--- src/rtl/multicycle_adder_if.sv ---
// Operand/result handshake bundle for multicycle_adder.
// slave is the adder side; master is the producer/consumer side.
interface multicycle_adder_if #(
  parameter int unsigned WIDTH = 8
);
  logic             in_val;
  logic             in_rdy;
  logic [WIDTH-1:0] in0;
  logic [WIDTH-1:0] in1;
  logic             cin;
  logic             out_val;
  logic             out_rdy;
  logic [WIDTH-1:0] sum;
  logic             cout;

  modport slave (
    input  in_val, in0, in1, cin, out_rdy,
    output in_rdy, out_val, sum, cout
  );

  modport master (
    output in_val, in0, in1, cin, out_rdy,
    input  in_rdy, out_val, sum, cout
  );
endinterface

--- src/rtl/multicycle_adder.sv ---
// Digit-serial adder: {cout, sum} = in0 + in1 + cin, DIGIT bits per cycle,
// with val/rdy handshakes on both sides.
module multicycle_adder #(
  parameter int unsigned WIDTH = 8,
  parameter int unsigned DIGIT = 1
) (
  input  logic              clk,
  input  logic              rst,
  multicycle_adder_if.slave bus
);
  localparam int unsigned N  = (DIGIT == 0) ? 1 : WIDTH / DIGIT;
  localparam int unsigned CW = (N > 1) ? $clog2(N) : 1;

  if ((WIDTH < 1) || ((DIGIT == 0) ? 1'b1 : ((WIDTH % DIGIT) != 0))) begin : g_param_check
    $error("multicycle_adder: WIDTH must be >= 1 and DIGIT must be >= 1 and divide WIDTH");
  end

  typedef enum logic [1:0] {IDLE, CALC, DONE} state_e;

  state_e           state_q, state_d;
  logic [WIDTH-1:0] a_q, a_d;
  logic [WIDTH-1:0] b_q, b_d;
  logic [WIDTH-1:0] res_q, res_d;
  logic             carry_q, carry_d;
  logic             cout_q, cout_d;
  logic             in_rdy_q, in_rdy_d;
  logic             out_val_q, out_val_d;
  logic [CW-1:0]    cnt_q, cnt_d;
  logic [DIGIT:0]   step_c;

  // One digit of the ripple: low DIGIT bits of each operand plus the carry.
  assign step_c = {1'b0, a_q[DIGIT-1:0]} + {1'b0, b_q[DIGIT-1:0]} + {{DIGIT{1'b0}}, carry_q};

  always_comb begin
    state_d = state_q;
    a_d     = a_q;
    b_d     = b_q;
    res_d   = res_q;
    carry_d = carry_q;
    cout_d  = cout_q;
    cnt_d   = cnt_q;
    unique case (state_q)
      IDLE: begin
        if (bus.in_val && in_rdy_q) begin
          a_d     = bus.in0;
          b_d     = bus.in1;
          carry_d = bus.cin;
          cnt_d   = '0;
          state_d = CALC;
        end
      end
      CALC: begin
        a_d     = a_q >> DIGIT;
        b_d     = b_q >> DIGIT;
        res_d   = (res_q >> DIGIT) | (WIDTH'(step_c[DIGIT-1:0]) << (WIDTH - DIGIT));
        carry_d = step_c[DIGIT];
        if (cnt_q == CW'(N - 1)) begin
          cout_d  = step_c[DIGIT];
          state_d = DONE;
        end else begin
          cnt_d = cnt_q + CW'(1);
        end
      end
      DONE: begin
        if (bus.out_rdy) begin
          state_d = IDLE;
        end
      end
      default: state_d = IDLE;
    endcase
    // Handshake flags follow the state being entered, so they are registered.
    in_rdy_d  = (state_d == IDLE);
    out_val_d = (state_d == DONE);
  end

  always_ff @(posedge clk or posedge rst) begin
    if (rst) begin
      state_q <= IDLE;
    end else begin
      state_q <= state_d;
    end
  end

  always_ff @(posedge clk or posedge rst) begin
    if (rst) begin
      a_q       <= '0;
      b_q       <= '0;
      res_q     <= '0;
      carry_q   <= 1'b0;
      cout_q    <= 1'b0;
      cnt_q     <= '0;
      in_rdy_q  <= 1'b0;
      out_val_q <= 1'b0;
    end else begin
      a_q       <= a_d;
      b_q       <= b_d;
      res_q     <= res_d;
      carry_q   <= carry_d;
      cout_q    <= cout_d;
      cnt_q     <= cnt_d;
      in_rdy_q  <= in_rdy_d;
      out_val_q <= out_val_d;
    end
  end

  assign bus.in_rdy  = in_rdy_q;
  assign bus.out_val = out_val_q;
  assign bus.sum     = res_q;
  assign bus.cout    = cout_q;
endmodule
--- src/flat_wrapper.sv ---
// flat-port wrapper written by rule: the top's interface ports become plain ports
module multicycle_adder_flat 
#(
  parameter int unsigned WIDTH = 8,
  parameter int unsigned DIGIT = 1
)
  (clk, rst, bus_in_val, bus_in0, bus_in1, bus_cin, bus_out_rdy, bus_in_rdy, bus_out_val, bus_sum, bus_cout);
  multicycle_adder_if #(.WIDTH(WIDTH)) bus_i ();
  input  logic clk;
  input  logic rst;
  input wire logic [$bits(bus_i.in_val)-1:0] bus_in_val;
  input wire logic [$bits(bus_i.in0)-1:0] bus_in0;
  input wire logic [$bits(bus_i.in1)-1:0] bus_in1;
  input wire logic [$bits(bus_i.cin)-1:0] bus_cin;
  input wire logic [$bits(bus_i.out_rdy)-1:0] bus_out_rdy;
  output wire logic [$bits(bus_i.in_rdy)-1:0] bus_in_rdy;
  output wire logic [$bits(bus_i.out_val)-1:0] bus_out_val;
  output wire logic [$bits(bus_i.sum)-1:0] bus_sum;
  output wire logic [$bits(bus_i.cout)-1:0] bus_cout;
  assign bus_i.in_val = bus_in_val;
  assign bus_i.in0 = bus_in0;
  assign bus_i.in1 = bus_in1;
  assign bus_i.cin = bus_cin;
  assign bus_i.out_rdy = bus_out_rdy;
  assign bus_in_rdy = bus_i.in_rdy;
  assign bus_out_val = bus_i.out_val;
  assign bus_sum = bus_i.sum;
  assign bus_cout = bus_i.cout;
  multicycle_adder #(.WIDTH(WIDTH), .DIGIT(DIGIT)) u_core (.clk(clk), .rst(rst), .bus(bus_i));
endmodule
--- config.mk ---
export PLATFORM = ihp-sg13g2
export DESIGN_NAME = multicycle_adder_flat
export DESIGN_NICKNAME = d
export VERILOG_FILES = /design/src/rtl/multicycle_adder_if.sv /design/src/rtl/multicycle_adder.sv /design/src/flat_wrapper.sv
export SDC_FILE = /design/constraint.sdc
export NUM_CORES = 1
export LEC_CHECK = 0
export BUFFER_PORTS_ARGS = -buffer_cell sg13g2_buf_1
export CORE_MARGIN = 22
export CORE_UTILIZATION = 55
export CTS_CLUSTER_SIZE = 4
export DETAILED_ROUTE_END_ITERATION = 10
export PLACE_DENSITY = 0.82
export SYNTH_ARGS = -nofsm -noshare
export SYNTH_HDL_FRONTEND = slang
export SYNTH_SLANG_ARGS = --single-unit
--- constraint.sdc ---
create_clock -name clk -period 1.33 [get_ports clk]
set_input_delay 0.0665 -clock clk [delete_from_list [all_inputs] [get_ports clk]]
set_output_delay 0.0665 -clock clk [all_outputs]
set_load 0.01 [all_outputs]
--- ihp-sg13g2_excerpts/config.mk ---
# From ihp-sg13g2/config.mk (excerpt)
# The design's config.mk overrides what is set with ?=.
export DONT_USE_CELLS += \
sg13g2_lgcp_1 \
sg13g2_sighold \
sg13g2_slgcp_1 \
sg13g2_dfrbp_2
export IO_PLACER_V ?= Metal2
export IO_PLACER_H ?= Metal3
export MIN_ROUTING_LAYER    ?= Metal2
export MAX_ROUTING_LAYER    ?= Metal5
--- ihp-sg13g2_excerpts/tech.lef ---
# From ihp-sg13g2/lef/sg13g2_tech.lef (excerpt)
LAYER Metal2
  TYPE ROUTING ;
  DIRECTION VERTICAL ;
  PITCH 0.48 ;
  WIDTH 0.20 ;
END Metal2
LAYER Metal3
  TYPE ROUTING ;
  DIRECTION HORIZONTAL ;
  PITCH 0.42 ;
  WIDTH 0.20 ;
END Metal3
LAYER Metal4
  TYPE ROUTING ;
  DIRECTION VERTICAL ;
  PITCH 0.48 ;
  WIDTH 0.20 ;
END Metal4
LAYER Metal5
  TYPE ROUTING ;
  DIRECTION HORIZONTAL ;
  PITCH 0.42 ;
  WIDTH 0.20 ;
END Metal5
# From ihp-sg13g2/lef/sg13g2_stdcell.lef (excerpt)
SITE CoreSite
  CLASS CORE ;
  SIZE 0.48 BY 3.78 ;
END CoreSite
--- ihp-sg13g2_excerpts/setRC.tcl ---
# From ihp-sg13g2/setRC.tcl (excerpt)
# Resistance in kohm and capacitance in pF, per um of wire. Final timing uses extracted values instead.
set_layer_rc -layer Metal2 -resistance 2.53519E-03 -capacitance 1.69121E-04
set_layer_rc -layer Metal3 -resistance 1.54329E-03 -capacitance 1.82832E-04
set_layer_rc -layer Metal4 -resistance 6.31424E-04 -capacitance 1.66454E-04
set_layer_rc -layer Metal5 -resistance 6.84051E-04 -capacitance 8.57431E-05
set_wire_rc -signal -resistance 2.07259E-03 -capacitance 1.73072E-04
set_wire_rc -clock -resistance 2.48603E-03 -capacitance 1.44812E-04
--- ihp-sg13g2_excerpts/cells.lib ---
/* An excerpt, not the whole library; the values are those that the flow read. It holds, for a
   selection of cell families, the type with the most total area after synthesis of run 1. Some
   cells of the worst setup path after layout of run 1 are included. Delay tables are given for some
   arcs of that path. Where several tables fit an arc's edges, the slowest sets its delay; tables
   that set no delay on this path are left out. Everything else is left out. */
/* ihp-sg13g2/lib/sg13g2_stdcell_typ_1p20V_25C.lib */
library (sg13g2_stdcell_typ_1p20V_25C) {
  delay_model : table_lookup;
  capacitive_load_unit (1,pf);
  leakage_power_unit : "1pW";
  time_unit : "1ns";
  voltage_unit : "1V";
  nom_temperature : 25;
  nom_voltage : 1.2;
  operating_conditions (sg13g2_stdcell_typ_1p20V_25C) {
    process : 1;
    temperature : 25;
    voltage : 1.2;
  }
  lu_table_template (TIMING_DELAY_7x7ds1) {
    variable_1 : input_net_transition;
    variable_2 : total_output_net_capacitance;
  }
  cell (sg13g2_buf_16) {
    area : 45.36;
    cell_leakage_power : 1385.39;
    pin (X) {
      direction : "output";
      function : "A";
    }
    pin (A) {
      direction : "input";
      capacitance : 0.0170499;
      rise_capacitance : 0.0173358;
      fall_capacitance : 0.016764;
    }
  }
  cell (sg13g2_dfrbpq_1) {
    area : 48.9888;
    cell_leakage_power : 510.516;
    pin (Q) {
      direction : "output";
      function : "IQ";
      timing () {
        related_pin : "CLK";
        timing_sense : non_unate;
        timing_type : rising_edge;
        cell_rise (TIMING_DELAY_7x7ds1) {
          index_1 ("0.0186, 0.0966, 0.174, 0.3294, 0.6408, 1.263, 2.5074");
          index_2 ("0.001, 0.0234, 0.039, 0.0648, 0.108, 0.18, 0.3");
          values ( \
            "0.156312, 0.221556, 0.264872, 0.336742, 0.456284, 0.655461, 0.98727", \
            "0.193883, 0.259702, 0.303134, 0.374646, 0.494267, 0.693571, 1.02603", \
            "0.219552, 0.28525, 0.328671, 0.400172, 0.519756, 0.718981, 1.05283", \
            "0.258003, 0.323679, 0.367198, 0.438686, 0.558207, 0.75734, 1.0894", \
            "0.313349, 0.378983, 0.422406, 0.494019, 0.613563, 0.812697, 1.14462", \
            "0.389671, 0.455303, 0.498808, 0.570266, 0.689911, 0.889149, 1.22102", \
            "0.492522, 0.55849, 0.601935, 0.673454, 0.793027, 0.992345, 1.32417" \
          );
        }
      }
    }
    pin (CLK) {
      direction : "input";
      capacitance : 0.00276968;
      rise_capacitance : 0.00296935;
      fall_capacitance : 0.00253673;
    }
    pin (D) {
      direction : "input";
      capacitance : 0.00141962;
      rise_capacitance : 0.00140953;
      fall_capacitance : 0.00142972;
    }
    pin (RESET_B) {
      direction : "input";
      capacitance : 0.00508666;
      rise_capacitance : 0.00509659;
      fall_capacitance : 0.00507838;
    }
    ff (IQ,IQN) {
      clear : "RESET_B'";
      clocked_on : "CLK";
      next_state : "D";
    }
  }
  cell (sg13g2_mux2_1) {
    area : 18.144;
    cell_leakage_power : 246.339;
    pin (X) {
      direction : "output";
      function : "(!S*A0)+(S*A1)";
      timing () {
        related_pin : "S";
        timing_sense : negative_unate;
        timing_type : combinational;
        when : "(A0 * !A1)";
        cell_fall (TIMING_DELAY_7x7ds1) {
          index_1 ("0.0186, 0.0966, 0.174, 0.3294, 0.6408, 1.263, 2.5074");
          index_2 ("0.001, 0.0234, 0.039, 0.0648, 0.108, 0.18, 0.3");
          values ( \
            "0.138607, 0.204684, 0.240811, 0.299048, 0.395457, 0.555442, 0.821987", \
            "0.171992, 0.237997, 0.274246, 0.332492, 0.428918, 0.58914, 0.855724", \
            "0.193266, 0.259153, 0.295551, 0.353757, 0.450214, 0.610351, 0.876965", \
            "0.223782, 0.289763, 0.326061, 0.384371, 0.480781, 0.640974, 0.90745", \
            "0.268417, 0.334422, 0.370815, 0.429111, 0.525507, 0.685743, 0.952196", \
            "0.330238, 0.396961, 0.433315, 0.491585, 0.588106, 0.748273, 1.01484", \
            "0.412935, 0.481315, 0.517845, 0.576458, 0.672935, 0.833431, 1.0999" \
          );
        }
      }
    }
    pin (A0) {
      direction : "input";
      capacitance : 0.00278055;
      rise_capacitance : 0.00282301;
      fall_capacitance : 0.00273808;
    }
    pin (A1) {
      direction : "input";
      capacitance : 0.00288461;
      rise_capacitance : 0.0029269;
      fall_capacitance : 0.00284232;
    }
    pin (S) {
      direction : "input";
      capacitance : 0.00505031;
      rise_capacitance : 0.00509659;
      fall_capacitance : 0.00500403;
    }
  }
  cell (sg13g2_nand3_1) {
    area : 9.072;
    cell_leakage_power : 87.1848;
    pin (Y) {
      direction : "output";
      function : "!(A*B*C)";
    }
    pin (A) {
      direction : "input";
      capacitance : 0.00287977;
      rise_capacitance : 0.00291574;
      fall_capacitance : 0.0028438;
    }
    pin (B) {
      direction : "input";
      capacitance : 0.00300949;
      rise_capacitance : 0.00311491;
      fall_capacitance : 0.00290407;
    }
    pin (C) {
      direction : "input";
      capacitance : 0.00297917;
      rise_capacitance : 0.00310025;
      fall_capacitance : 0.00285809;
    }
  }
}
# --- The excerpt's cells in the synthesized netlist of run 1 ---
synth_cells_by_type:
  columns: ["lib_cell", "n", "total_area_um2"]
  rows:
  - ["dfrbpq_1", 32, 1567.6]
  - ["mux2_1", 35, 635.0]
  - ["buf_16", 1, 45.4]
  - ["nand3_1", 5, 45.4]
  - ["other types (22)", 40, 420.9]
  - ["all cells", 113, 2714.3]

# --- Cell delays on the worst setup path of the routed design of run 1 ---
# Loads are pin plus wire capacitance. Wire resistance can move a delay away from a plain table lookup.
layout_path_start:
  kind: "reg-to-reg"
  launch_clock_arrival_ns: 0.2134
layout_path_arcs:
  columns: ["lib_cell", "arc", "edges", "wire_delay_in_ns", "input_transition_ns", "fanout", "load_cap_pF", "cell_delay_ns"]
  rows:
  - ["dfrbpq_1", "CLK -> Q", "rise -> rise", 0.0000, 0.0348, 5, 0.0173, 0.2117]
  - ["nand3b_1", "A_N -> Y", "rise -> rise", 0.0001, 0.0782, 2, 0.0053, 0.0929]
  - ["buf_1", "A -> X", "rise -> rise", 0.0000, 0.0432, 7, 0.0446, 0.1847]
  - ["buf_1", "A -> X", "rise -> rise", 0.0003, 0.1864, 5, 0.0313, 0.1952]
  - ["mux2_1", "S -> X", "rise -> fall", 0.0002, 0.1339, 1, 0.0070, 0.1998]
  - ["mux2_1", "A1 -> X", "fall -> fall", 0.0001, 0.0451, 1, 0.0040, 0.1177]
layout_capture:
  t_arrival_ns: 1.2161
  required_time_ns: 1.4315
  setup_slack_ns: 0.2154

==> metrics, run 1 <==
DR vias 965; Congestion Overflow GR 0; io pins 32; crit path from u_core.bus.out_val$_DFF_PP0_; Setup Skew between 0.003 and 0.004 ns; max-fanout violation count 0; R2R cell count 5; Max Transition Viols Final 0; final setup TNS 0 ns; RSZ-0062 raised after global routing no; Max rail drop VDD 10.9 mV; GRT Overall Usage 5.18%; yosys warns 1; CTS Buffer Depth 2; CP Data Arrival Time 1.22 ns; max cap viols 0; DR DRC count 0; drt pass-1 iters 4; drt wl/cell 27.2 um; WS Path Type reg2reg; fin nets 183; Worst-Skew Late Latency approximately 0.22 ns; Layout Cells excl Fill 160; r2r startpoint u_core.bus.out_val$_DFF_PP0_; HP Class in2reg; row count 18; Fin. Hold Viols 0; Req. time, crit path ~1.4 ns; synth unique cells 26; crit end category flip-flop; Hold WS 0.0736 ns; cts hold-fix bufs 0; Syn Inst Count 113; CP max FO 7; pin count of the biggest net entering global routing 9; CTS root buffer buf_4; die span in x ~110 um; f_max roughly 0.9 GHz; Finished Cell Area approximately 0.003 sq mm; Area Growth Syn to Fin 12.6%; IO buf count 31; Final Power 3.64 mW; Placed Cells 151; Post-Syn Area 0.00271 sq mm; Yosys reg bits 32; Syn Area/Cell approximately 24 sq um; Tcrit/Tclk final 83.8%; Worst-path clk slew about 0.04 ns; worst hold start bus_out_rdy; setup violators final 0; worst slew pin tran 0.226 ns; Slew headroom 91.0%; Worst Setup Start Kind flip-flop; DR vias/cell roughly 6; Final ANT Viol Nets 0; chip height 114 um; CTS HTree Levels 3; sequential area share after synthesis 57.8%; PwrDens 1190 mW/mm^2; share of cells above drive strength 1 roughly 8.1%; r2r setup slk 0.22 ns; CORE AREA between 0.004 and 0.005 sq mm; tapcells inserted 0; FILL cells 232; Hold Path Stages 3; Clock Sinks 32; total CTS buffers 9; syn nets about 130; fin crit period 1.11 ns; postcts setup bufs 0; DP Area between 0.002 and 0.003 sq mm; total wire length 4350 um; ANT cells 0; die area around 0.013 sq mm; GP Congestion slightly below 0.5; Initial Util between 50% and 60%; wire length of the first global-routing pass 6820 um; initial DRC count 97; DP HPWL 3500 um; TritonCTS clock tree done; outcome finished clean; vias in the first global route a little over 1,000; Leakage 124 nW; Resize count post-CTS 0; initial antenna violation count 0
[power by group]
part | internal (mW) | total [mW] | switching (mW)
sequential | 1.87 | 2.05 | 0.180
clock | 0.247 | 0.459 | 0.212
combinational | 0.675 | 1.12 | 0.448
[cell usage after synthesis]
library cell	count	share of area [%]
a22oi_1	1	0.40
mux2_1	35	23
nand2b_1	2	0.67
nand2_1	2	0.53
buf_16	1	1.7
or2_1	1	0.33
and2_1	4	1.3
nor2b_1	1	0.33
buf_2	2	0.67
dfrbpq_1	32	58
buf_4	1	0.53
nand2b_2	1	0.53
nand3_1	5	1.7
nand4_1	1	0.40
or3_1	1	0.47
mux2_2	3	2.2
nor3_1	1	0.33
xor2_1	1	0.53
xnor2_1	2	1.1
inv_1	4	0.80
nor2_1	4	1.1
buf_1	1	0.27
nand3b_1	1	0.47
o21ai_1	2	0.67
a21oi_1	3	1.0
buf_8	1	0.87
[final cells by class]
type | instances | area [sq um] | share of cell area (%)
Sequential cell | 32 | 1570 | 51.3
Multi-Input combinational cell | 71 | 1020 | 33.3
Timing Repair Buffer | 44 | 319 | 10.5
Clock buffer | 9 | 131 | 4.28
Inverter | 4 | 21.8 | 0.713
[cells in the final DEF (no fill, tap or decap), types with 2 or more instances in the layout]
master	Yosys	routed
buf_1	1	44
mux2_1	35	35
dfrbpq_1	32	32
buf_4	1	9
nand3_1	5	5
nor2_1	4	4
and2_1	4	4
inv_1	4	4
a21oi_1	3	3
mux2_2	3	3
xnor2_1	2	2
nand2_1	2	2
o21ai_1	2	2
nand2b_1	2	2
[cells by family after synthesis]
kind of cell,Yosys count,synth area share (%)
multiplexers,38,25.6
flip-flops,32,57.8
AND/OR/NAND/NOR,24,8.16
buffers and inverters,10,4.81
AO/OA/AOI/OAI,6,2.07
XOR/XNOR,3,1.60
[metrics by stage]
stage | util [%] | setup slack (ns)
after floorplan | - | 0.462
after global placement | 61.3 | 0.276
after detailed placement | 61.3 | 0.217
after CTS | 64.1 | 0.209
after global routing | 64.1 | 0.142
final | 64.1 | 0.215
[flip-flops by register name, indices dropped and copies added, names as in the netlist]
name	flops
u_core.carry_q	1
u_core.bus.out_val	1
u_core.state_q	1
u_core.bus.sum	8
u_core.cnt_q	3
u_core.b_q	8
u_core.bus.in_rdy	1
u_core.a_q	8
u_core.bus.cout	1
[worst max-delay path: stages, from the launching register on]
cell and delay, ns:
dfrbpq_1 0.21, nand3b_1 0.09, buf_1 0.18, buf_1 0.20, mux2_1 0.20, mux2_1 0.12
[worst paths after layout]
check | end
worst max-delay path | u_core.a_q[3]$_DFFE_PP0P_
worst min-delay path | u_core.bus.out_val$_DFF_PP0_
worst max register to register | u_core.a_q[3]$_DFFE_PP0P_
worst min register to register | u_core.bus.sum[7]$_DFFE_PP0P_
max in group asynchronous | u_core.bus.sum[7]$_DFFE_PP0P_
min in group asynchronous | u_core.state_q[0]$_DFF_PP0_
[layer usage]
metal   part of all wire (%)  track usage [%]  wire length (um)
Metal4                   2.0                0                87
Metal5                     0                0                 0
Metal3                    42             7.98              1820
Metal2                    56             13.5              2440
Power figures use the tool's default switching activity.
==> inputs of run 2 (changes only) <==
- CORE_UTILIZATION: 55 -> 49
- PLACE_DENSITY: 0.82 -> 0.77
- clock period: 1.33 -> 0.96 ns (I/O delays scaled with it)
==> metrics, run 2 (synthesis gave the netlist of run 1 again) <==
worst r2r dst u_core.b_q[6]$_DFFE_PP0P_; DP HPWL 3390 um (-2.9%); initial DRC count 56 (-42%); Hold Path End u_core.bus.in_rdy$_DFF_PP0_; Max Transition Viols Final 0 (unchanged); crit end category flip-flop; Final ANT Viol Nets 0 (unchanged); RSZ-0062 raised after global routing no; post-layout util 58.8% (-5.3 points); register area 0.00157 sq mm (+0.12%); worst slew pin tran 0.229 ns (+0.00370 ns); DR vias/cell 5.95 (-1.3%); commonest non-fill, non-tap cell in the layout buf_1; wire length of the first global-routing pass 6690 um (-1.9%); Leakage 156 nW (+25%); drt wl/cell 26.0 um (-4.2%); final setup TNS 0 ns (unchanged); Slew headroom 90.9% (-0.15 points); r2r startpoint u_core.bus.out_val$_DFF_PP0_; area used by multi-input combinational logic 0.00102 sq mm (unchanged); CP max FO 6 (-1); TritonCTS clock tree done; DR DRC count 0 (unchanged); Hold Path Stages 3 (unchanged); GP Congestion 0.506 (+2.1%); most frequent cells in the layout buf_1, mux2_1, dfrbpq_1; Req. time, crit path 1.06 ns (-0.37 ns); Fin. Hold Viols 0 (unchanged); share of cells above drive strength 1 12.9% (+4.8 points); R2R cell count 5 (unchanged); GRT Overall Usage 4.55% (-0.63 points); CORE AREA 0.00531 sq mm (+11%); DR vias 970 (+0.52%); crit path from u_core.bus.out_val$_DFF_PP0_; CTS root buffer buf_4; total wire length 4250 um (-2.4%); final setup margin 0.0520 ns (-0.163 ns); CTS HTree Levels 3 (unchanged); IO buf count 31 (unchanged); total CTS buffers 9 (unchanged); PwrDens 1640 mW/mm^2 (+38%); Final Power 5.11 mW (+41%); Worst Setup Start Kind flip-flop; Hold WS 0.0431 ns (-0.0306 ns); initial antenna violation count 0 (unchanged); row count 19 (+1); Worst-Skew Late Latency 0.21 ns (about the same); Initial Util 51.1% (-5.8 points); Setup Skew 0.00279 ns (-0.000904 ns); WS Path Type reg2reg; max cap viols 0 (unchanged); Tcrit/Tclk final 94.6% (+11 points); Max rail drop VDD 8.28 mV (-24%); Congestion Overflow GR 0 (unchanged); f_max 1.10 GHz (+23%); io pins 32 (unchanged); CP Data Arrival Time 1.01 ns (-0.21 ns); tapcells inserted 0 (unchanged); ANT cells 0 (unchanged); HP Class in2reg; pin count of the biggest net entering global routing 9 (unchanged); chip height 118 um (+3.7%); max-fanout violation count 0 (unchanged); drt pass-1 iters 4 (unchanged); setup violators final 0 (unchanged); Area Growth Syn to Fin 15.0%; Worst-path clk slew 0.04 ns (about the same); outcome finished clean; worst hold start bus_out_rdy; CTS Buffer Depth 2 (unchanged); vias in the first global route 1,033 (+2.5%); dpl ws 0.0135 ns (-0.204 ns); fin crit period 0.908 ns (-0.207 ns); cts hold-fix bufs 0 (unchanged); Clock Sinks 32 (unchanged); r2r setup slk 0.05 ns (-0.16 ns); die area 0.0140 sq mm (+7.4%); die span in x 118 um (+3.7%); fin nets 186 (+1.6%); FILL cells 273 (+18%)
-- run 2: cell count changes in the layout (fill, tap and decap cells not counted) --
cell / change
dfrbpq_2: +1
buf_4: +3
dfrbpq_1: -1
buf_8: +1
buf_1: -4
buf_2: +3
-- run 2: per-stage QoR --
stage	instances	cell area, sq um
after floorplan	113	2710
after global placement	153	2950
after detailed placement	153	2950
after CTS	162	3080
after global routing	163	3120
final	163	3120
-- run 2: area by class of cell --
| cell class | count | area share (%) |
|---|---|---|
| Clock buffer | 9 | 4.18 |
| Sequential cell | 32 | 50.3 |
| Timing Repair Buffer | 47 | 12.3 |
| Multi-Input combinational cell | 71 | 32.5 |
| Inverter | 4 | 0.697 |
-- run 2: worst max-delay path, cell delays in order (launching register included) --
cell and delay [ns]:
dfrbpq_2 0.21, nand3b_1 0.08, buf_4 0.10, buf_2 0.12, mux2_1 0.18, mux2_1 0.11
-- run 2: how the worst max path moves through the flow --
stage | endpoint | slack [ns] | cells after the start
4_1_cts | u_core.b_q[2]$_DFFE_PP0P_ | 0.007 | 4
3_5_place_dp | u_core.a_q[4]$_DFFE_PP0P_ | 0.01 | 4
3_3_place_gp | u_core.b_q[5]$_DFFE_PP0P_ | 0.08 | 4
5_1_grt | u_core.bus.cout$_DFFE_PP0P_ | 0.007 | 3
6_report | u_core.b_q[6]$_DFFE_PP0P_ | 0.05 | 5
2_1_floorplan | u_core.b_q[3]$_DFFE_PP0P_ | 0.09 | 5
-- run 2: what timing repair did --
action,CTS,global route
setup endpoints to repair,1,15
resized for setup,1,5
setup buffers,0,1
-- run 2: per-layer routing --
layer	global-route usage, %	vias up	wire, um
Metal4	0	0	48
Metal3	6.46	11	1810
Metal5	0	-	0
Metal2	12.5	439	2390
Metal1	-	520	-
-- run 2: report_power, final --
group / switching, mW / total (mW) / internal (mW)
Clock: 0.292 / 0.634 / 0.342
Sequential: 0.221 / 2.82 / 2.60
Combinational: 0.644 / 1.66 / 1.02
==> inputs of run 3 (changes only) <==
- CORE_MARGIN: 22 -> not set
==> metrics, run 3 (synthesis gave the netlist of run 1 again) <==
io pins 32 (unchanged); Worst Setup Start Kind flip-flop; drt pass-1 iters 4 (unchanged); worst slew pin tran 0.240 ns (+0.0108 ns); Finished Cell Area 0.00310 sq mm (-0.76%); ANT cells 0 (unchanged); WL Metal3 1700 um (-6.2%); wire length of the first global-routing pass 7070 um (+5.7%); Max Transition Viols Final 0 (unchanged); Fin. Hold Viols 0 (unchanged); CP Data Arrival Time 1.01 ns (about the same); Critical Path Max Stage Delay 0.20 ns (about the same); DR vias 969 (-0.10%); die span in x 109 um (-7.6%); CP max FO 6 (unchanged); r2r startpoint u_core.bus.out_val$_DFF_PP0_; area used by multi-input combinational logic 0.00102 sq mm (unchanged); TritonCTS clock tree done; Metal4 WL 36 um (-25%); RSZ-0062 raised after global routing yes; Metal2 WL 2510 um (+5.3%); fin nets 184 (-1.1%); initial antenna violation count 0 (unchanged); tapcells inserted 0 (unchanged); PwrDens 1650 mW/mm^2 (+0.46%); max-fanout violation count 0 (unchanged); Slew headroom 90.4% (-0.43 points); crit end category flip-flop; HP Class in2reg; DR DRC count 0 (unchanged); crit path from u_core.bus.out_val$_DFF_PP0_; Req. time, crit path 1.06 ns (about the same); total CTS buffers 9 (unchanged); CORE AREA 0.00531 sq mm (unchanged); FILL cells 272 (-0.37%); DR vias/cell 6.02 (+1.1%); WP buf/inv 1 (-1); Worst-path clk slew 0.04 ns (about the same); CTS root buffer buf_4; Worst-Skew Late Latency 0.22 ns (about the same); max cap viols 0 (unchanged); Final Power 5.10 mW (-0.30%); postcts setup bufs 0 (unchanged); CTS Buffer Depth 2 (unchanged); register area 0.00157 sq mm (-0.12%); die area 0.0120 sq mm (-15%); fin crit period 0.912 ns (+0.00389 ns); commonest non-fill, non-tap cell in the layout buf_1; CP max-delay cell dfrbpq_1; Crit path max-delay family multiplexers; GP Congestion 0.480 (-5.1%); final setup TNS 0 ns (unchanged); IO buf count 31 (unchanged); total wire length 4250 um (about the same); post-layout util 58.4% (-0.44 points); Initial Util 51.1% (unchanged); initial DRC count 43 (-23%); WS Path Type reg2reg; cell mode on critical path mux2_1; share of cells above drive strength 1 13.0% (+0.16 points); Max rail drop VDD 9.74 mV (+18%); most frequent cells in the layout buf_1, mux2_1, dfrbpq_1; row count 19 (unchanged); vias in the first global route 1,078 (+4.4%); Hold Path End u_core.bus.in_rdy$_DFF_PP0_; r2r setup slk 0.05 ns (about the same); chip height 109 um (-7.6%); Tcrit/Tclk final 95.0% (+0.41 points); worst r2r dst u_core.b_q[3]$_DFFE_PP0P_; drt wl/cell 26.4 um (+1.3%); GRT Overall Usage 5.43% (+0.88 points); CP cell instances nand3b_1 > buf_2 > mux2_1 > mux2_1; Clock Sinks 32 (unchanged); R2R cell count 4 (-1); pin count of the biggest net entering global routing 9 (unchanged); Final ANT Viol Nets 0 (unchanged); Leakage 157 nW (+0.94%); setup violators final 0 (unchanged); f_max 1.10 GHz (-0.43%); CTS HTree Levels 3 (unchanged); worst hold start bus_out_rdy; Congestion Overflow GR 0 (unchanged); DP HPWL 3360 um (-1.0%); DP Area 0.00295 sq mm (about the same); Hold Path Stages 3 (unchanged); outcome finished clean; Setup Skew 0.00607 ns (+0.00328 ns); Area Growth Syn to Fin 14.2%
==> run 3: cell type report <==
cell class / count / share of cell area, %
Clock buffer: 9 / 4.22
Inverter: 4 / 0.703
Multi-Input combinational cell: 71 / 32.8
Sequential cell: 32 / 50.6
Timing Repair Buffer: 45 / 11.7
==> run 3: report_power, final <==
part / switching (mW) / internal, mW
Combinational: 0.629 / 0.989
Clock: 0.297 / 0.342
Sequential: 0.244 / 2.60
Total: 1.17 / 3.93
==> run 3: worst reg2reg max path, delay by kind of cell (launching register included) <==
| kind | cells | stage delay (ns) |
|---|---|---|
| muxes | 2 | 0.25 |
| DFF | 1 | 0.20 |
| and+or+nand+nor | 1 | 0.18 |
| buffers and inverters | 1 | 0.16 |
==> run 3: through the flow <==
| stage | cells | worst slack, ns | hold WS (ns) |
|---|---|---|---|
| after floorplan | 113 | 0.0916 | 0.177 |
| after global placement | 152 | 0.0808 | 0.249 |
| after detailed placement | 152 | 0.0145 | 0.260 |
| after CTS | 161 | 0.00727 | 0.0560 |
| after global routing | 161 | -0.00884 | 0.0492 |
| final | 161 | 0.0481 | 0.0498 |
==> run 3: how the worst max path moves through the flow <==
stage	slack, ns	end	cells past startpoint
6_report	0.05	u_core.b_q[3]$_DFFE_PP0P_	4
5_1_grt	-0.009	u_core.b_q[6]$_DFFE_PP0P_	4
4_1_cts	0.007	u_core.a_q[3]$_DFFE_PP0P_	4
3_5_place_dp	0.01	u_core.a_q[3]$_DFFE_PP0P_	4
3_3_place_gp	0.08	u_core.b_q[5]$_DFFE_PP0P_	4
2_1_floorplan	0.09	u_core.b_q[3]$_DFFE_PP0P_	5
==> run 3: timing repair <==
item | in CTS | in global routing
endpoints found under the setup margin | 0 | 15
hold buffers | 0 | 0
resized for setup | 0 | 4
==> run 3: routing by layer <==
metal   global-route usage [%]  vias up  part of all wire, %
Metal4                       0        0                 0.85
Metal5                       0        -                    0
Metal3                    7.75       14                   40
Metal1                       -      518                    -
Metal2                    15.0      437                   59
